## config.mk

```make
export PLATFORM = ihp-sg13g2
export DESIGN_NAME = hazard_controller
export DESIGN_NICKNAME = d
export VERILOG_FILES = /design/src/rtl/hazard_controller.sv
export SDC_FILE = /design/constraint.sdc
export NUM_CORES = 1
export LEC_CHECK = 0
export ABC_AREA = 1
export BUFFER_PORTS_ARGS = -buffer_cell sg13g2_buf_4
export CAP_MARGIN = 15
export CORE_MARGIN = 20
export CORE_UTILIZATION = 37
export DETAILED_ROUTE_END_ITERATION = 10
export PLACE_DENSITY = 0.86
export SYNTH_ARGS = -nofsm -noshare
export SYNTH_HDL_FRONTEND = slang
export SYNTH_SLANG_ARGS = --single-unit
```

## constraint.sdc

```tcl
create_clock -name clk -period 0.8 [get_ports clk]
set_input_delay 0.04 -clock clk [delete_from_list [all_inputs] [get_ports clk]]
set_output_delay 0.04 -clock clk [all_outputs]
set_load 0.01 [all_outputs]
```

## src/rtl/hazard_controller.sv

```systemverilog
// Pipeline sequencing controller: stalls, flushes and freezes the five-stage pipe.
// Optional perf counters are built only when HAZARD_PERF_CNT_EN is defined.
module hazard_controller #(
  parameter int MAX_EX_CYCLES = 64
) (
  input  logic        clk,
  input  logic        reset,
  input  logic [4:0]  d_rs1,
  input  logic [4:0]  d_rs2,
  input  logic        d_uses_rs1,
  input  logic        d_uses_rs2,
  input  logic [4:0]  e_rd,
  input  logic        e_is_load,
  input  logic        e_redirect,
  input  logic        e_multi,
  input  logic        ex_done,
  input  logic        m_mem_req,
  input  logic        m_mem_ready,
  output logic        f_enable,
  output logic        fd_enable,
  output logic        de_enable,
  output logic        em_enable,
  output logic        mw_enable,
  output logic        fd_flush,
  output logic        de_flush,
  output logic        em_flush,
  output logic        ex_start,
  output logic        ex_timeout,
  output logic [31:0] stall_cycles,
  output logic [31:0] redirect_count
);
  localparam int WW = (MAX_EX_CYCLES > 2) ? $clog2(MAX_EX_CYCLES) : 1;
  localparam logic [WW-1:0] WD_LIM = WW'(MAX_EX_CYCLES - 1);

  typedef enum logic {RUN, EX_WAIT} state_e;

  state_e        state_q, state_d;
  logic [WW-1:0] wdog_q, wdog_d;
  logic          pend_q, pend_d;

  logic mem_wait, load_use, redir_take, ex_exit;

  assign mem_wait   = m_mem_req && !m_mem_ready;
  assign load_use   = e_is_load && (e_rd != 5'd0) &&
                      ((d_uses_rs1 && (d_rs1 == e_rd)) || (d_uses_rs2 && (d_rs2 == e_rd)));
  assign redir_take = !reset && !mem_wait && (state_q == RUN) && !e_multi && e_redirect;
  assign ex_exit    = ex_done || pend_q || (wdog_q == WD_LIM);

  always_comb begin
    f_enable   = 1'b1;
    fd_enable  = 1'b1;
    de_enable  = 1'b1;
    em_enable  = 1'b1;
    mw_enable  = 1'b1;
    fd_flush   = 1'b0;
    de_flush   = 1'b0;
    em_flush   = 1'b0;
    ex_start   = 1'b0;
    ex_timeout = 1'b0;
    state_d    = state_q;
    wdog_d     = wdog_q;
    pend_d     = pend_q;
    if (reset) begin
      {f_enable, fd_enable, de_enable, em_enable, mw_enable} = '0;
      {fd_flush, de_flush, em_flush} = 3'b111;
      state_d = RUN;
      wdog_d  = '0;
      pend_d  = 1'b0;
    end else if (mem_wait) begin
      // Whole pipe freezes; a done seen now is remembered for the release cycle.
      {f_enable, fd_enable, de_enable, em_enable, mw_enable} = '0;
      if ((state_q == EX_WAIT) && ex_done) pend_d = 1'b1;
    end else begin
      case (state_q)
        RUN: begin
          if (e_multi) begin
            ex_start  = 1'b1;
            f_enable  = 1'b0;
            fd_enable = 1'b0;
            de_enable = 1'b0;
            em_flush  = 1'b1;
            state_d   = EX_WAIT;
            wdog_d    = '0;
          end else if (redir_take) begin
            fd_flush = 1'b1;
            de_flush = 1'b1;
          end else if (load_use) begin
            f_enable  = 1'b0;
            fd_enable = 1'b0;
            de_flush  = 1'b1;
          end
        end
        EX_WAIT: begin
          f_enable  = 1'b0;
          fd_enable = 1'b0;
          if (ex_exit) begin
            // Result advances into MEM; a watchdog exit looks exactly like done.
            ex_timeout = !(ex_done || pend_q);
            state_d    = RUN;
            wdog_d     = '0;
            pend_d     = 1'b0;
          end else begin
            de_enable = 1'b0;
            em_flush  = 1'b1;
            wdog_d    = wdog_q + 1'b1;
          end
        end
        default: state_d = RUN;
      endcase
    end
  end

  always_ff @(posedge clk) begin
    if (reset) begin
      state_q <= RUN;
      wdog_q  <= '0;
      pend_q  <= 1'b0;
    end else begin
      state_q <= state_d;
      wdog_q  <= wdog_d;
      pend_q  <= pend_d;
    end
  end

`ifdef HAZARD_PERF_CNT_EN
  logic [31:0] stall_q, redir_q;

  always_ff @(posedge clk) begin
    if (reset) begin
      stall_q <= '0;
      redir_q <= '0;
    end else begin
      if (!fd_enable) stall_q <= stall_q + 32'd1;
      if (redir_take) redir_q <= redir_q + 32'd1;
    end
  end

  assign stall_cycles   = stall_q;
  assign redirect_count = redir_q;
`else
  assign stall_cycles   = 32'd0;
  assign redirect_count = 32'd0;
`endif

endmodule

```

==> results of run 1 <==
==> power breakdown <==
group	switching [mW]	internal [mW]	total (mW)
clock	0.0885	0.0881	0.177
sequential	0.00504	0.555	0.560
combinational	0.205	0.166	0.371
==> state kept, by name, indices dropped and copies added (netlist names) <==
signal   flops
pend_q       1
state_q      1
wdog_q       6
==> logic make-up after synthesis <==
logic type,after synthesis
buffers and inverters,85
AND/OR/NAND/NOR,72
AO/OA/AOI/OAI,11
flip-flops,8
XOR/XNOR,2
other,2
==> synthesized netlist by cell type, drive strengths merged <==
master,count,area [um^2]
buf,66,479
nand2,29,210
inv,19,111
nor2,13,94.3
nor3,10,120
dfrbpq,8,392
a21oi,7,74.4
nor2b,6,58.1
nand2b,5,45.4
nand3,5,45.4
o21ai,3,27.2
and2,2,18.1
nor4,2,21.8
xor2,2,29.0
a21o,1,12.7
tiehi,1,7.26
tielo,1,7.26
==> layer usage <==
layer,vias up,global-route usage [%],part of all wire (%)
Metal4,0,0,1.9
Metal5,-,0,0
Metal2,418,15.8,56
Metal3,18,8.66,42
Metal1,573,-,-
==> what timing repair did <==
action                                  4_1_cts  5_1_grt
resized for setup                            14       14
endpoints found under the setup margin       14       14
pin swaps                                    10       15
setup buffers                                 7       15
==> worst max-delay path by stage <==
stage,start,to,slack [ns],cells after the start
floorplan,state_q$_SDFFE_PP0N_,wdog_q[3]$_SDFFE_PP0P_,0.02,6
global placement,state_q$_SDFFE_PP0N_,state_q$_SDFFE_PP0N_,0.007,6
detailed placement,state_q$_SDFFE_PP0N_,wdog_q[2]$_SDFFE_PP0P_,-0.05,5
CTS,wdog_q[0]$_SDFFE_PP0P_,em_flush,-0.15,6
global route,wdog_q[2]$_SDFFE_PP0P_,em_flush,-0.25,6
finish,wdog_q[1]$_SDFFE_PP0P_,em_flush,-0.15,6
==> worst max-delay path, stage by stage (launching register included) <==
cell      delay [ns]
dfrbpq_1        0.19
nand3_1         0.11
o21ai_1         0.15
o21ai_1         0.10
nand2_1         0.06
nand2_1         0.05
buf_4           0.08
==> stage by stage <==
stage / std cells / total power [mW] / util (%) / hold WS, ns
after detailed placement: 232 / 0.871 / 53.9 / 0.199
after CTS: 243 / 1.06 / 57.6 / 0.0415
after global placement: 232 / 0.866 / 53.9 / 0.200
after global routing: 254 / 1.17 / 60.7 / 0.0265
final: 254 / 1.11 / 60.7 / 0.0311
after floorplan: 250 / 0.791 / - / 0.0927
==> final cells by class <==
class	count	area share, %
multi-input cells	85	30.8
inverters	19	4.34
repair buffers	66	29.2
clock buffers	4	1.29
tie cells	72	19.5
flip-flops and latches	8	14.9
==> flow_summary.toml, run 1 <==
[critical_path]
r2r-start = "state_q$_SDFFE_PP0N_"
endpoint_kind = "output pin"
r2r_end = "wdog_q[3]$_SDFFE_PP0P_"
rrSetupSlack_ns = -0.13
cp_data_arrival_time_ns = 0.91
critPathRequiredTime_ns = 0.76
start_kind = "flop"
path_class = "flop to output pin"
crit_path_max_fanout = 2
r2r_cells = 7

[floorplanning]
row_count = 17
io_pins = 99
start_util_pct = 39.7
die_area_um2 = 11800
die_h_um = 109
tap_cells = 0
die-width_um = 109
core_um2 = 4410

[placed_design]
dp_slack_ns = -0.0458
place_area_um2 = 2380
gp_congestion = 0.639
io_buffers = 34
post-dp-hpwl_mm = 4.38

[timing]
period_share_pct = 119
drv_fanout = 0
maxSlewHeadroom_pct = 93.2
worst_pin_slew_ns = 0.170
setup_viol = 14
layout_min_cycle_time_ns = 0.953
hold_viol = 0
clock.fmax_mhz = 1050
skew_ns = 0.00194
tns_ns = -1.55
rsz0062_at_grt = "yes"
fin_ws_ns = -0.153
maxSlewViolCount = 0

[logic_synthesis]
synth_area_um2 = 1750
postSynthRegisterBits = 8
synth.distinct_cells = 22
synth_xor_area_share_pct = 1.66
synth.avg_cell_area_um2 = 9.74
synthMuxAreaShare_pct = 0
synth-compound-area-share_pct = 6.52
netlist_instances = 180
yosys.area_share.simple_pct = 35.0
yosysSeqAreaShare_pct = 22.4
synth_comb_area_leader = "simple AND/OR/NAND/NOR gates"
yosysWarnings = 1

[hold_path]
hold_depth = 2
hold_path.class = "primary input to flop"
min_to = "state_q$_SDFFE_PP0N_"
holdCritStartpoint = "reset"

[routing]
vias = 1009
drc = 0
drt_wl_total_mm = 5.10
vias_per_cell = 3.97
wire_per_inst_um = 20.1
drtIter0Drc = 42
metal3_length_mm = 2.13
wl_metal2_mm = 2.87
dr_wl_metal4_um = 98
antenna_left = 0
dr.pass1.iters = 4

[global_route]
overflow = 0
grt_pass1_wl_mm = 7.53
grt.total_usage_pct = 5.88
antenna_found_initial = 0
grt_pass1_vias = 1044
grt_max_degree = 7

[clock_network]
cts.reportedPaths.clkPinSlew_ns = 0.05
cts_made_buffers = 3
cts_root_buf = "buf_2"
cts_tree = "done"
cts_max_level = 1
cts_hold_buf = 0
clk_latency_ns = 0.15
cts_buffer_depth = 2
clock_sinks = 8

[run_status]
status = "finished with violations"
violations = "setup timing"

[final_layout]
n_fill_cell = 237
layout_common_cells = "64 x tielo, 31 x buf_4, 28 x nand2_1"
regArea_um2 = 399
syn2layout_area_growth_pct = 52.7
finalNetCount = 280
finish.instance_area_um2 = 2680
drive_above_1_share_pct = 27.6
layout_commonest_cell = "tielo"
multiInputGateArea_um2 = 824
num_antenna_cells = 0

[power_and_ir_drop]
p_per_area_nw_per_um2 = 414
vdd_drop_max_mv = 3.40
p_leak_nw = 127

[flow_run]
drv_cap = 0
Note: power is estimated with default switching activity, not from simulation.
==> run 2, diff against run 1 <==
ABC_AREA = 0   (was 1)
CORE_UTILIZATION = 35   (was 37)
PLACE_DENSITY = 0.84   (was 0.86)
==> run 2 against run 1 <==
The run still ends with setup timing unresolved. Global-route usage down 0.50 points. Sequential power about the same. Count of clock-buffer cells in the layout down 1. Synthesized cell count down 21%. Sequential cell count unchanged. Worst setup slack worse by 0.016 ns. Die area down 2.1%. Cell area down 8.5%. Cell count down 17%. Critical path type unchanged. Largest cell class unchanged. Highest routed layer unchanged.
==> flow_summary.toml, run 2 <==
[clock_network]
cts.reportedPaths.clkPinSlew_ns = 0.05
cts_buffer_depth = 2
cts_hold_buf = 0
cts_max_level = 1
clock_sinks = 8
cts_root_buf = "buf_2"
clk_latency_ns = 0.15
cts_made_buffers = 3
cts_tree = "done"

[final_layout]
drive_above_1_share_pct = 30.3
top_register = "wdog_q"
top_regs = "wdog_q (6), pend_q (1), state_q (1)"
n_fill_cell = 244
finalNetCount = 238
layout_common_cells = "64 x tielo, 30 x buf_4, 25 x buf_1"
final_util_pct = 56.7
finalNonFillerCells = 211
largest_reg_flops = 6
num_antenna_cells = 0
syn2layout_area_growth_pct = 52.9
layout_commonest_cell = "tielo"

[timing]
hold_viol = 0
skew_ns = 0.00154
fin_ws_ns = -0.169
setup_viol = 14
clock.fmax_mhz = 1030
maxSlewHeadroom_pct = 93.7
period_share_pct = 121
drv_fanout = 0
layout_min_cycle_time_ns = 0.969
maxSlewViolCount = 0
rsz0062_at_grt = "yes"
timing.hold.ws_ns = 0.0412
worst_pin_slew_ns = 0.158

[global_route]
antenna_found_initial = 0
grt.total_usage_pct = 5.38
grt_pass1_vias = 880
grt_use_metal2_pct = 13.6
grt.metal3_usage_pct = 8.39
busiest_layer = "Metal2"
grt_pass1_wl_mm = 6.34
overflow = 0
use_metal4_pct = 0.172
grt_max_degree = 9

[logic_synthesis]
postSynthRegisterBits = 8
synth_area_leaders = "buf_1 30%, dfrbpq_1 24%, xor2_1 9.1%, nor2_1 5.0%, xnor2_1 4.5%"
synth_top_cell_by_area = "buf_1"
synth_ff_type = "dfrbpq_1"
yosysMostFrequentCell = "buf_1"
synth.distinct_cells = 24
synthTopCellsByCount = "66 x buf_1, 11 x nor2_1, 10 x xor2_1"
synth_area_um2 = 1600
yosysWarnings = 1
yosysSeqAreaShare_pct = 24.5
synth.avg_cell_area_um2 = 11.3
netlist_instances = 142
yosysTopAreaCellShare_pct = 29.9

[run_status]
status = "finished with violations"
violations = "setup timing"

[routing]
wire_per_inst_um = 21.1
dr.pass1.iters = 4
drtIter0Drc = 22
drc = 0
vias = 776
antenna_left = 0
vias_per_cell = 3.68
drt_wl_total_mm = 4.44

[critical_path]
cp_slowest_cell = "dfrbpq_2"
start_kind = "flop"
crit_chain = "inv_2, or3_1, o21ai_1, a21o_1, buf_4"
cp_data_arrival_time_ns = 0.93
crit_path_max_fanout = 3
rrSetupSlack_ns = -0.10
critPathRequiredTime_ns = 0.76
endpoint_kind = "output pin"
crit_path_max_incr_delay_ns = 0.20
r2r_cells = 6
path_class = "flop to output pin"

[power_and_ir_drop]
p_leak_nw = 132
p_per_area_nw_per_um2 = 437
vdd_drop_max_mv = 5.06

[hold_path]
hold_depth = 2
hold_path.class = "primary input to flop"

[floorplanning]
start_util_pct = 37.1
core_um2 = 4320
die-width_um = 108
tap_cells = 0
die_h_um = 108
die_area_um2 = 11600
row_count = 17
io_pins = 99

[placed_design]
io_buffers = 34
gp_congestion = 0.562
post-dp-hpwl_mm = 3.94
dp_cells = 198

[flow_run]
drv_cap = 0
run 2: cell types whose count changed in the layout (fill, tap and decap cells not counted), moves of 3 or more:
| cell | delta |
|---|---|
| a21o_1 | +4 |
| buf_2 | -3 |
| inv_1 | -15 |
| nand2_1 | -25 |
| nand2_2 | +3 |
| nand3_1 | -3 |
| nor2_1 | -5 |
| nor2_2 | +3 |
| nor3_2 | -6 |
| xnor2_1 | +5 |
| xor2_1 | +8 |
run 2: worst max-delay path: cells and delay by family, from the launching register on:
family	cells	cell delay, ns
simple gates	1	0.15
compound gates	2	0.31
buf+inv	2	0.12
flops	1	0.20
run 2: final timing paths:
check / startpoint / endpoint
setup reg to reg: state_q$_SDFFE_PP0N_ / wdog_q[5]$_SDFFE_PP0P_
hold reg to reg: pend_q$_SDFFE_PP0P_ / pend_q$_SDFFE_PP0P_
hold / removal: reset / state_q$_SDFFE_PP0N_
setup / recovery: state_q$_SDFFE_PP0N_ / em_flush
run 2: timing repair:
item                       CTS  global route
resized for setup           11            11
setup buffers                8             4
pin swaps                   14             9
gates cloned                 0             0
setup endpoints to repair   14            15
hold endpoints to repair     0             0
run 2: cell type report:
| cell class | count | area, um^2 | area share (%) |
|---|---|---|---|
| clock buffer | 3 | 27.2 | 1.11 |
| tie | 72 | 523 | 21.3 |
| sequential | 8 | 399 | 16.3 |
| inverter | 2 | 12.7 | 0.519 |
| multi-input combinational | 64 | 749 | 30.6 |
| timing repair buffer | 62 | 738 | 30.1 |
run 2: power breakdown:
group | switching, mW | total, mW | internal (mW)
clock | 0.0856 | 0.160 | 0.0741
sequential | 0.00461 | 0.562 | 0.558
combinational | 0.185 | 0.349 | 0.164
run 2: per-stage QoR:
step | cell area, um^2 | setup slack, ns | power (mW) | TNS [ns]
after floorplan | 2110 | 0.0103 | 0.788 | 0
after global placement | 2260 | -0.0295 | 0.866 | -0.143
after detailed placement | 2260 | -0.0543 | 0.868 | -0.350
after CTS | 2390 | -0.157 | 1.05 | -1.43
after global routing | 2450 | -0.240 | 1.13 | -2.38
final | 2450 | -0.169 | 1.07 | -1.47
run 2: cell families (layout without fill, tap and decap cells):
logic type      count (synthesis)  after routing  share of synthesized area (%)
compound gates                 12             12                           8.04
xor+xnor                       15             15                           13.6
other cells                     2             72                          0.906
simple gates                   37             37                           22.3
buf+inv                        68             67                           30.7
flops                           8              8                           24.5
run 2: layer usage:
layer | share of wire [%] | wire, um | vias up
Metal3 | 45 | 2020 | 9
Metal5 | 0 | 0 | -
Metal1 | - | - | 459
Metal2 | 53 | 2360 | 308
Metal4 | 1.6 | 69 | 0
